**src/rtl/ctrl_troco_if.sv**
```systemverilog
// ctrl_troco_if: coin/refund/dispense signal bundle for the change controller.
//   master : drives coin pulses, cancel and ack; observes the controller outputs
//   slave  : the controller side (ctrl_troco)
//   i_moeda_25/50/1 : single-cycle coin pulses worth 1/2/4 credit units
//   i_cancel        : single-cycle refund request
//   i_ack           : completion strobe from dispense/eject mechanism
//   o_credit        : current credit (25-cent units)
//   o_vend          : dispense request level, held until i_ack
//   o_eject_50/25   : change-coin eject level, held until i_ack
//   o_reject        : one-cycle pulse, inserted coin(s) returned
//   o_busy          : controller not idle
interface ctrl_troco_if;
  logic       i_moeda_25;
  logic       i_moeda_50;
  logic       i_moeda_1;
  logic       i_cancel;
  logic       i_ack;
  logic [3:0] o_credit;
  logic       o_vend;
  logic       o_eject_50;
  logic       o_eject_25;
  logic       o_reject;
  logic       o_busy;

  modport master (
    output i_moeda_25, i_moeda_50, i_moeda_1, i_cancel, i_ack,
    input  o_credit, o_vend, o_eject_50, o_eject_25, o_reject, o_busy
  );

  modport slave (
    input  i_moeda_25, i_moeda_50, i_moeda_1, i_cancel, i_ack,
    output o_credit, o_vend, o_eject_50, o_eject_25, o_reject, o_busy
  );
endinterface

```
**src/rtl/ctrl_troco.sv**
```systemverilog
// ctrl_troco: vending credit / change controller.
//   Accepts 25c, 50c and 1-real coins, vends once credit reaches PRICE and
//   pays the remainder (or a full refund on cancel) one change coin at a time.
// Ports:
//   i_clk  : clock, rising edge
//   i_rst  : synchronous active-high reset
//   bus    : ctrl_troco_if.slave (coin pulses, cancel, ack in; credit, vend,
//            eject, reject, busy out; all outputs registered)
//
// state  | meaning
// IDLE   | accepting coins, waiting for credit >= PRICE or cancel
// VEND   | o_vend held until the mechanism acks
// CHANGE | one change coin eject held until ack
// GAP    | one dead cycle between change coins
module ctrl_troco #(
  parameter int PRICE      = 4,
  parameter int MAX_CREDIT = 8
) (
  input logic          i_clk,
  input logic          i_rst,
  ctrl_troco_if.slave  bus
);

  typedef enum logic [1:0] {IDLE, VEND, CHANGE, GAP} state_t;

  localparam logic [3:0] PRICE_U = 4'(PRICE);
  localparam logic [4:0] MAX_U   = 5'(MAX_CREDIT);

  state_t     state;
  logic [3:0] credit;
  logic       vend;
  logic       eject_50;
  logic       eject_25;
  logic       reject;
  logic       busy;

  logic [2:0] coin_sum;
  logic       coin_any;
  logic [4:0] credit_plus;
  logic       coin_fits;
  logic [3:0] credit_coin;
  logic [3:0] remainder;

  // Coin weights are 1/2/4, so the pulses concatenated are already their sum.
  always_comb begin
    coin_sum    = {bus.i_moeda_1, bus.i_moeda_50, bus.i_moeda_25};
    coin_any    = |coin_sum;
    credit_plus = {1'b0, credit} + {2'b00, coin_sum};
    coin_fits   = (credit_plus <= MAX_U);
    credit_coin = coin_fits ? credit_plus[3:0] : credit;
    remainder   = credit - PRICE_U;
  end

  always_ff @(posedge i_clk) begin
    if (i_rst) begin
      state    <= IDLE;
      credit   <= 4'd0;
      vend     <= 1'b0;
      eject_50 <= 1'b0;
      eject_25 <= 1'b0;
      reject   <= 1'b0;
      busy     <= 1'b0;
    end else begin
      // Coins are refused outside IDLE, or when they would exceed the ceiling.
      reject <= coin_any && ((state != IDLE) || !coin_fits);
      case (state)
        IDLE: begin
          credit <= credit_coin;
          // Cancel beats a vend triggered in the same cycle.
          if (bus.i_cancel && (credit_coin != 4'd0)) begin
            state    <= CHANGE;
            busy     <= 1'b1;
            eject_50 <= (credit_coin >= 4'd2);
            eject_25 <= (credit_coin == 4'd1);
          end else if (credit >= PRICE_U) begin
            state <= VEND;
            vend  <= 1'b1;
            busy  <= 1'b1;
          end
        end
        VEND: begin
          if (bus.i_ack) begin
            credit <= remainder;
            vend   <= 1'b0;
            if (remainder != 4'd0) begin
              state    <= CHANGE;
              eject_50 <= (remainder >= 4'd2);
              eject_25 <= (remainder == 4'd1);
            end else begin
              state <= IDLE;
              busy  <= 1'b0;
            end
          end
        end
        CHANGE: begin
          if (bus.i_ack) begin
            // eject_50 is only raised with credit >= 2, so no underflow.
            credit   <= eject_50 ? (credit - 4'd2) : (credit - 4'd1);
            eject_50 <= 1'b0;
            eject_25 <= 1'b0;
            state    <= GAP;
          end
        end
        GAP: begin
          if (credit != 4'd0) begin
            state    <= CHANGE;
            eject_50 <= (credit >= 4'd2);
            eject_25 <= (credit == 4'd1);
          end else begin
            state <= IDLE;
            busy  <= 1'b0;
          end
        end
        default: begin
          state <= IDLE;
          busy  <= 1'b0;
        end
      endcase
    end
  end

  assign bus.o_credit   = credit;
  assign bus.o_vend     = vend;
  assign bus.o_eject_50 = eject_50;
  assign bus.o_eject_25 = eject_25;
  assign bus.o_reject   = reject;
  assign bus.o_busy     = busy;

endmodule

```
**src/flat_wrapper.sv**
```systemverilog
// flat-port wrapper written by rule: the top's interface ports become plain ports
module ctrl_troco_flat 
#(
  parameter int PRICE      = 4,
  parameter int MAX_CREDIT = 8
)
  (i_clk, i_rst, bus_i_moeda_25, bus_i_moeda_50, bus_i_moeda_1, bus_i_cancel, bus_i_ack, bus_o_credit, bus_o_vend, bus_o_eject_50, bus_o_eject_25, bus_o_reject, bus_o_busy);
  ctrl_troco_if bus_i ();
  input logic i_clk;
  input logic i_rst;
  input wire logic [$bits(bus_i.i_moeda_25)-1:0] bus_i_moeda_25;
  input wire logic [$bits(bus_i.i_moeda_50)-1:0] bus_i_moeda_50;
  input wire logic [$bits(bus_i.i_moeda_1)-1:0] bus_i_moeda_1;
  input wire logic [$bits(bus_i.i_cancel)-1:0] bus_i_cancel;
  input wire logic [$bits(bus_i.i_ack)-1:0] bus_i_ack;
  output wire logic [$bits(bus_i.o_credit)-1:0] bus_o_credit;
  output wire logic [$bits(bus_i.o_vend)-1:0] bus_o_vend;
  output wire logic [$bits(bus_i.o_eject_50)-1:0] bus_o_eject_50;
  output wire logic [$bits(bus_i.o_eject_25)-1:0] bus_o_eject_25;
  output wire logic [$bits(bus_i.o_reject)-1:0] bus_o_reject;
  output wire logic [$bits(bus_i.o_busy)-1:0] bus_o_busy;
  assign bus_i.i_moeda_25 = bus_i_moeda_25;
  assign bus_i.i_moeda_50 = bus_i_moeda_50;
  assign bus_i.i_moeda_1 = bus_i_moeda_1;
  assign bus_i.i_cancel = bus_i_cancel;
  assign bus_i.i_ack = bus_i_ack;
  assign bus_o_credit = bus_i.o_credit;
  assign bus_o_vend = bus_i.o_vend;
  assign bus_o_eject_50 = bus_i.o_eject_50;
  assign bus_o_eject_25 = bus_i.o_eject_25;
  assign bus_o_reject = bus_i.o_reject;
  assign bus_o_busy = bus_i.o_busy;
  ctrl_troco #(.PRICE(PRICE), .MAX_CREDIT(MAX_CREDIT)) u_core (.i_clk(i_clk), .i_rst(i_rst), .bus(bus_i));
endmodule
```
**config.mk**
```make
export PLATFORM = asap7
export DESIGN_NAME = ctrl_troco_flat
export DESIGN_NICKNAME = d
export VERILOG_FILES = /design/src/rtl/ctrl_troco_if.sv /design/src/rtl/ctrl_troco.sv /design/src/flat_wrapper.sv
export SDC_FILE = /design/constraint.sdc
export NUM_CORES = 1
export LEC_CHECK = 0
export BUFFER_PORTS_ARGS = -buffer_cell BUFx2_ASAP7_75t_R
export CORE_MARGIN = 0.5
export CORE_UTILIZATION = 50
export CORNER = TC
export DETAILED_ROUTE_END_ITERATION = 8
export PLACE_DENSITY = 0.72
export SYNTH_ARGS = -nofsm -noshare
export SYNTH_HDL_FRONTEND = slang
export SYNTH_SLANG_ARGS = --single-unit
```
**constraint.sdc**
```tcl
# times in ps, capacitances in fF
create_clock -name i_clk -period 470 [get_ports i_clk]
set_input_delay 23.5 -clock i_clk [delete_from_list [all_inputs] [get_ports i_clk]]
set_output_delay 23.5 -clock i_clk [all_outputs]
set_load 10 [all_outputs]
```
==> results_dict.tcl, run 1 <==
set metrics [dict create \
    outcome "finished clean" \
    yosysWarnings 1 \
    worstPathRequired_ps 502 \
    post-cts-setup-buffers 0 \
    post-place-ws_ps 58.6 \
    max-cap-violations 0 \
    cts_sinks 11 \
    drc 0 \
    clockBufferDepth 2 \
    r2r_end "u_core.state[1]" \
    wirelength_um 314 \
    crit_arrival_ps 444 \
    power.internal_mw 0.159 \
    vias_per_cell 6.69 \
    synth_common_cells "18 x AO21x1, 18 x INVx1, 11 x DFFHQNx1" \
    htree_levels 1 \
    vdd_drop_max_uv 8180 \
    wl_per_cell_um 1.60 \
    finalNetCount 163 \
    slowest_delay_ps 78 \
    min_path_type "input pin to flop" \
    p_leak_nw 14.0 \
    start_kind "flop" \
    grt_usage 0.0944 \
    synth_flop_cell "DFFHQNx1" \
    hpwl_um 239 \
    cts_buffers 3 \
    path_delay_family "compound AO/OA/AOI/OAI gates" \
    tns_ps 0 \
    drtIter0Drc 15 \
    yosysTopAreaCellShare 0.189 \
    period_share 0.875 \
    hold_slack_ps 2.15 \
    reg2reg_depth 10 \
    clk_latency_ps 42 \
    numPortBuffers 15 \
    fp-row-count 21 \
    antenna_cells 0 \
    die_y_um 6.83 \
    worstHoldEndpoint "u_core.bus.o_credit[2]" \
    power_mw 0.322 \
    hold_viol 0 \
    rsz0062_at_grt "false" \
    top_layer "M5" \
    dp.cells 192 \
    worstReg2RegStart "u_core.bus.o_credit[1]" \
    ys_seq_elements 11 \
    cts_root_buf "BUFx2" \
    slew_viol_final 0 \
    clockPowerShare 0.059 \
    grt_pass1_vias 1217 \
    fin_skew_ps 2.54 \
    power.density_nw_per_um2 17200 \
    synthDistinctLibCells 36 \
    cts_resized 0 \
    hold_start "i_rst" \
    grt_pass1_wl_um 532 \
    syn_nets 150 \
    critPathBufInv 1 \
    pwr-share-comb 0.726 \
    grt_start_max_net_pins 18 \
    async_flop_share 0 \
    io_pins 16 \
    synth.largest_area_cell "DFFHQNx1" \
    setup_ws_ps 58.7 \
    drt-m2-wl_um 118 \
    syn_area_per_cell_um2 0.120 \
    ant_nets 0 \
    hold_buffers 0 \
    fp.dieArea_um2 46.6 \
    reg2reg_slack_ps 59 \
    cp_max_fo 10 \
    overflow 0 \
    clkSlewWorstSetupHoldPaths_ps 23 \
    worst_path_max_delay_cell "DFFHQNx1" \
    worst-setup-path-type "flop to flop" \
    switchingPower_mw 0.163 \
    ys_top_cells_by_area "DFFHQNx1 19%, AO21x1 9.3%, AND2x2 5.1%" \
    hold_depth 2 \
    sw_frac_of_total 0.506 \
    gp_congestion 0.506 \
    power_frac_seq 0.216 \
    slew-limit-headroom 0.602 \
    end_kind "flop" \
    min_period_ps 411 \
    fp.dieW_um 6.83 \
    route.m4.wl_um 35 \
    dr.pass1.iters 2 \
    max_freq_ghz 2.43 \
    cts_tree "built" \
    critical_path.cell_chain "INVx2 -> FAx1 -> XNOR2x1 -> XNOR2x2 -> AND2x4 -> MAJx2 -> OA22x2 -> NAND3x2 -> AO21x1 -> OA211x2" \
    worst_pin_slew_ps 127 \
    syn_area_um2 17.0 \
    vias 1311 \
    start_util 0.519 \
    coreArea_um2 32.8 \
    syn2layout_area_growth_pct 10.1 \
    syn_inst 142 \
    ys_seq_area_frac 0.189 \
    wl_m3_um 155 \
    path_depth 10 \
    drive_gt1_frac 0.377 \
    finalSetupViolCount 0 \
    final_cells 196 \
]
## final cells by class
type	count	area, um2
Tap cell	42	1.22
Clock buffer	4	0.292
Timing Repair Buffer	17	1.27
Fill cell	183	14.0
Multi-Input combinational cell	102	11.7
Sequential cell	11	3.21
Inverter	20	1.04
## flip-flops by register name, summed over array words and instances, names as in the netlist
name                   count
u_core.bus.o_reject        1
u_core.state               2
u_core.bus.o_vend          1
u_core.bus.o_busy          1
u_core.bus.o_credit        4
u_core.bus.o_eject_50      1
u_core.bus.o_eject_25      1
## power groups by stage
stage	combinational [mW]	clock, mW	sequential, mW
CTS	0.234	0.0193	0.0694
global route	0.244	0.0201	0.0709
finish	0.234	0.0189	0.0695
floorplan	0.230	0	0.0564
detailed placement	0.233	0	0.0707
global placement	0.232	0	0.0707
## layout by cell type (no fill, tap or decap), types with 2 or more instances in the layout
cell	Yosys	layout
AOI21x1	5	5
NOR2x1	4	4
BUFx2	5	19
AO21x1	18	18
AOI211x1	5	5
XNOR2x2	2	2
AO221x1	3	3
NAND2x1	7	7
AOI22x1	2	2
AND2x2	10	10
OA211x2	6	6
AND3x1	7	7
OR2x2	4	4
INVx1	18	18
BUFx3	0	2
OA21x2	5	5
DFFHQNx1	11	11
AOI221x1	2	2
AND4x1	5	5
XOR2x2	2	2
OR3x1	3	3
## cell families (layout without fill, tap and decap cells)
kind of cell | after synthesis | count (layout) | share of synthesized area
AO/OA/AOI/OAI | 51 | 51 | 0.365
XOR/XNOR | 5 | 5 | 0.0480
adder cells (fa/ha/maj) | 2 | 2 | 0.0197
buffers and inverters | 29 | 41 | 0.123
flip-flops | 11 | 11 | 0.189
AND/OR/NAND/NOR | 44 | 44 | 0.255
## worst max-delay path by stage
stage	to	slack (ps)	startpoint
after floorplan	u_core.state[1]	10	u_core.bus.o_credit[0]
after global placement	u_core.state[1]	64	u_core.bus.o_credit[1]
after detailed placement	u_core.state[1]	59	u_core.bus.o_credit[1]
after CTS	u_core.state[1]	61	u_core.bus.o_credit[1]
after global routing	u_core.state[1]	48	u_core.bus.o_credit[1]
final	u_core.state[1]	59	u_core.bus.o_credit[1]
## stage by stage
stage | utilization | area (um2)
detailed placement | 0.563 | 18.4
global route | 0.571 | 18.7
floorplan | - | 17.0
finish | 0.571 | 18.7
CTS | 0.571 | 18.7
global placement | 0.563 | 18.4
## metal layers
layer  track usage  up-vias
M1               -      518
M2           0.227      691
M3           0.185       89
M4          0.0315       13
M5          0.0170        0
M6               0        0
M7               0        -
## worst register-to-register path: stages, from the launching register on
cell and delay (ps):
DFFHQNx1 78, INVx2 23, FAx1 33, XNOR2x1 39
XNOR2x2 46, AND2x4 21, MAJx2 29, OA22x2 36
NAND3x2 35, AO21x1 33, OA211x2 30
Power figures use the tool's default switching activity.
==> run 2: changes to the inputs <==
Settings changed: CELL_PAD_IN_SITES_DETAIL_PLACEMENT from default to 2, CELL_PAD_IN_SITES_GLOBAL_PLACEMENT from default to 2, CORE_UTILIZATION 50 to 37, PLACE_DENSITY 0.72 to default, PLACE_DENSITY_LB_ADDON from default to 0.1.
==> run 2 against run 1 <==
Net effect: fmax decreased by 1.8%; clock skew is 0.91 ps higher; worst hold slack lost 0.88 ps; via count increased by 0.99%; non-clock buffer count up 1; final cell count is 3.6% higher; clock power is essentially flat; setup slack lost 7.4 ps; critical path depth stayed put; sequential power is 5.5% lower; first-iteration DRC count increased to 3.8 times the previous value; die area rose by 30%.
==> results_dict.tcl, run 2 (synthesis results as in run 1) <==
set metrics [dict create \
    dp.cells 199 \
    start_util 0.392 \
    drive_gt1_frac 0.381 \
    p_leak_nw 14.1 \
    final_common_cell "BUFx2" \
    finalNetCount 164 \
    fp-row-count 24 \
    largest_register_ffs 4 \
    hold_slack_ps 1.26 \
    vias 1324 \
    numPortBuffers 15 \
    max_freq_ghz 2.39 \
    period_share 0.891 \
    path_delay_family "compound AO/OA/AOI/OAI gates" \
    die_y_um 7.78 \
    grt_pass1_vias 1311 \
    worst_path_max_delay_cell "DFFHQNx1" \
    clk_latency_ps 42 \
    min_path_type "input pin to flop" \
    critPathBufInv 1 \
    io_pins 16 \
    critPathCapture "u_core.state[1]" \
    fin_skew_ps 3.45 \
    critical_path.cell_chain "INVx2 -> FAx1 -> XNOR2x1 -> XNOR2x2 -> AND2x4 -> MAJx2 -> OA22x2 -> NAND3x2 -> AO21x1 -> OA211x2" \
    syn2layout_area_growth_pct 11.7 \
    grt_pass1_wl_um 645 \
    cts_root_buf "BUFx2" \
    slowest_delay_ps 80 \
    worst_pin_slew_ps 133 \
    grt_usage 0.0885 \
    worstPathRequired_ps 502 \
    end_kind "flop" \
    worst-setup-path-type "flop to flop" \
    tns_ps 0 \
    min_period_ps 419 \
    power.density_nw_per_um2 17200 \
    dr.pass1.iters 2 \
    clkSlewWorstSetupHoldPaths_ps 25 \
    vdd_drop_max_uv 2500 \
    cts_tree "built" \
    hpwl_um 304 \
    clockBufferDepth 2 \
    cts_resized 0 \
    finalSetupViolCount 0 \
    cts_buffers 3 \
    vias_per_cell 6.52 \
    slew_viol_final 0 \
    wl_per_cell_um 1.95 \
    fp.dieArea_um2 60.5 \
    final_cells 203 \
    reg2reg_depth 10 \
    rsz0062_at_grt "false" \
    worstReg2RegStart "u_core.bus.o_credit[1]" \
    outcome "finished clean" \
    crit_arrival_ps 450 \
    power_mw 0.327 \
    hold_buffers 0 \
    cts_sinks 11 \
    slew-limit-headroom 0.585 \
    ant_nets 0 \
    gp_congestion 0.525 \
    grt_start_max_net_pins 17 \
    coreArea_um2 43.4 \
    post-cts-setup-buffers 0 \
    reg2reg_slack_ps 51 \
    overflow 0 \
    path_depth 10 \
    start_kind "flop" \
    cp_max_fo 10 \
    drtIter0Drc 57 \
    final_cell_mix "19 x BUFx2, 18 x INVx1, 18 x AO21x1" \
    wirelength_um 395 \
    cp-startpoint "u_core.bus.o_credit[1]" \
    fp.dieW_um 7.78 \
    r2r_end "u_core.state[1]" \
    max-cap-violations 0 \
    hold_viol 0 \
    htree_levels 1 \
    drc 0 \
    antenna_cells 0 \
]
## run 2: changes by cell type in the layout (fill, tap and decap cells not counted), sizes merged
cell and change:
BUF +1
## run 2: power by group
| group | leakage, nW | switching (mW) | internal, mW |
|---|---|---|---|
| registers | 2.49 | 0.0178 | 0.0479 |
| clock network | 0.273 | 0.0103 | 0.00863 |
| logic | 11.3 | 0.139 | 0.104 |
| total | 14.1 | 0.167 | 0.160 |
## run 2: metal layers
metal,part of all wire,global-route usage,routed length [um]
M7,0,0,0
M6,0,0,0
M5,0.020,0.0171,8
M4,0.048,0.0234,19
M3,0.50,0.180,196
M2,0.43,0.207,171
## run 2: stage by stage
step / util / worst slack, ps / cell area (um2)
after floorplan: - / 10.4 / 17.0
after global placement: 0.431 / 60.0 / 18.7
after detailed placement: 0.431 / 48.2 / 18.7
after CTS: 0.438 / 52.9 / 19.0
after global routing: 0.438 / 39.2 / 19.0
final: 0.438 / 51.3 / 19.0
## run 2: worst register-to-register path: cells and delay by family, from the launching register on
family	cells	stage delay [ps]
AOI/OAI and AO/OA	3	99
xor gates and xnor gates	2	87
adders and majority gates	2	63
buffers and inverters	1	24
DFF	1	80
and+or+nand+nor	2	56
## run 2: area by class of cell
| type | count | area (um2) |
|---|---|---|
| Clock buffer | 4 | 0.292 |
| Sequential cell | 11 | 3.21 |
| Multi-Input combinational cell | 102 | 11.7 |
| Inverter | 20 | 1.04 |
| Tap cell | 48 | 1.40 |
| Fill cell | 303 | 24.4 |
| Timing Repair Buffer | 18 | 1.36 |
## run 2: how the worst min path moves through the flow
stage / start / to / slack (ps) / depth (start not counted)
6_report: i_rst / u_core.bus.o_credit[2] / 1 / 2
3_5_place_dp: i_rst / u_core.bus.o_credit[2] / 51 / 2
4_1_cts: i_rst / u_core.bus.o_credit[2] / 0.5 / 2
5_1_grt: i_rst / u_core.bus.o_credit[2] / 1 / 2
2_1_floorplan: i_rst / u_core.bus.o_credit[2] / 46 / 2
3_3_place_gp: i_rst / u_core.bus.o_credit[2] / 51 / 2
==> run 3: changes to the inputs <==
Clock period 470 ps to 420 ps, I/O delays scaled along.
==> run 3 against run 2 <==
Net effect: setup slack got worse by 36 ps; clock-buffer cell count did not move; clock skew rose by 0.51 ps; first-iteration DRC count fell by 54%; die area did not move; wire length rose by 1.5%.
==> results_dict.tcl, run 3 (synthesis results as in run 1) <==
set metrics [dict create \
    worst_pin_slew_ps 132 \
    critPathBufInv 1 \
    worst_path_max_delay_cell "DFFHQNx1" \
    power_frac_seq 0.194 \
    critical_path.cell_chain "INVx3 -> AND2x2 -> FAx1 -> XNOR2x1 -> XNOR2x2 -> AND2x4 -> MAJx2 -> OA22x2 -> NAND3x2 -> AO21x1 -> OA211x2" \
    grt_start_max_net_pins 18 \
    power.internal_mw 0.182 \
    period_share 0.964 \
    fin_util 0.444 \
    min_period_ps 405 \
    fp.dieW_um 7.78 \
    switchingPower_mw 0.189 \
    cp_max_fo 10 \
    largest_register_ffs 4 \
    cts_buffers 3 \
    fp.dieArea_um2 60.5 \
    grt_pass1_vias 1338 \
    dp.cells 201 \
    drive_gt1_frac 0.399 \
    final_cell_mix "20 x BUFx2, 18 x AO21x1, 17 x INVx1" \
    die_y_um 7.78 \
    power.density_nw_per_um2 19200 \
    finalSetupViolCount 0 \
    start_util 0.392 \
    syn2layout_area_growth_pct 13.3 \
    post-place-ws_ps 14.7 \
    clockPowerShare 0.059 \
    cts_sinks 11 \
    hpwl_um 317 \
    vias 1334 \
    dpl_cell_area_um2 18.9 \
    hold_buffers 1 \
    fin_skew_ps 3.96 \
    tns_ps 0 \
    fp-row-count 24 \
    clk_latency_ps 43 \
    gp_congestion 0.523 \
    vias_per_cell 6.48 \
    end_kind "flop" \
    setup_ws_ps 15.2 \
    coreArea_um2 43.4 \
    slew_viol_final 0 \
    pwr-share-comb 0.748 \
    wl_per_cell_um 1.95 \
    cts_resized 0 \
    rsz0062_at_grt "false" \
    max-cap-violations 0 \
    outcome "finished clean" \
    worst-setup-path-type "flop to flop" \
    cts_root_buf "BUFx2" \
    numPortBuffers 15 \
    hold_viol 0 \
    cts_tree "built" \
    nFillCells 290 \
    drc 0 \
    io_pins 16 \
    start_kind "flop" \
    vdd_drop_max_uv 2180 \
    path_delay_family "compound AO/OA/AOI/OAI gates" \
    grt_usage 0.0904 \
    final_common_cell "BUFx2" \
    slew-limit-headroom 0.589 \
    dr.pass1.iters 3 \
    crit_arrival_ps 435 \
    final_cells 206 \
    wirelength_um 401 \
    worstPathRequired_ps 450 \
    min_path_type "input pin to flop" \
    final_area_um2 19.3 \
    p_leak_nw 14.5 \
    post-cts-setup-buffers 0 \
    ant_nets 0 \
    antenna_cells 0 \
    clkSlewWorstSetupHoldPaths_ps 26 \
    grt_pass1_wl_um 652 \
    finalNetCount 167 \
    htree_levels 1 \
    max_freq_ghz 2.47 \
    sw_frac_of_total 0.510 \
    clockBufferDepth 2 \
    overflow 0 \
    drtIter0Drc 26 \
    slowest_delay_ps 65 \
]
[run 3: per-stage QoR]
step           power (mW)  hold slack [ps]
3_5_place_dp        0.351             49.2
4_1_cts             0.372             14.6
5_1_grt             0.386             15.6
2_1_floorplan       0.321             43.1
3_3_place_gp        0.348             48.2
6_report            0.370             14.5
[run 3: worst reg2reg max path: stages (launching register included)]
cell,delay [ps]
DFFHQNx1,65
INVx3,13
AND2x2,23
FAx1,27
XNOR2x1,37
XNOR2x2,45
AND2x4,21
MAJx2,29
OA22x2,36
NAND3x2,34
AO21x1,33
OA211x2,30
[run 3: layer usage]
layer / track usage / wire length [um]
M3: 0.181 / 198
M7: 0 / 0
M6: 0 / 0
M2: 0.213 / 178
M5: 0.0245 / 9
M4: 0.0177 / 15
[run 3: path summary, 6_finish.rpt]
kind | start | end | slack, ps | depth (start not counted)
min | i_rst | u_core.bus.o_credit[2] | 14 | 3
max | u_core.bus.o_credit[0] | u_core.state[1] | 15 | 11
min reg2reg | u_core.bus.o_vend | u_core.bus.o_vend | 59 | 1
max reg2reg | u_core.bus.o_credit[0] | u_core.state[1] | 15 | 11
[run 3: power groups by stage]
stage          combinational (mW)  sequential (mW)  clock [mW]
4_1_cts                     0.279           0.0717      0.0221
3_5_place_dp                0.278           0.0733           0
5_1_grt                     0.290           0.0730      0.0230
6_report                    0.277           0.0716      0.0217
2_1_floorplan               0.258           0.0631           0
3_3_place_gp                0.275           0.0731           0
[run 3: area by class of cell]
type	instances	area [um2]	area share
clock buffer	4	0.292	0.0151
inverter	20	1.06	0.0553
multi-input combinational	102	11.7	0.607
sequential	11	3.21	0.167
tap	48	1.40	0.0727
timing repair buffer	21	1.60	0.0833
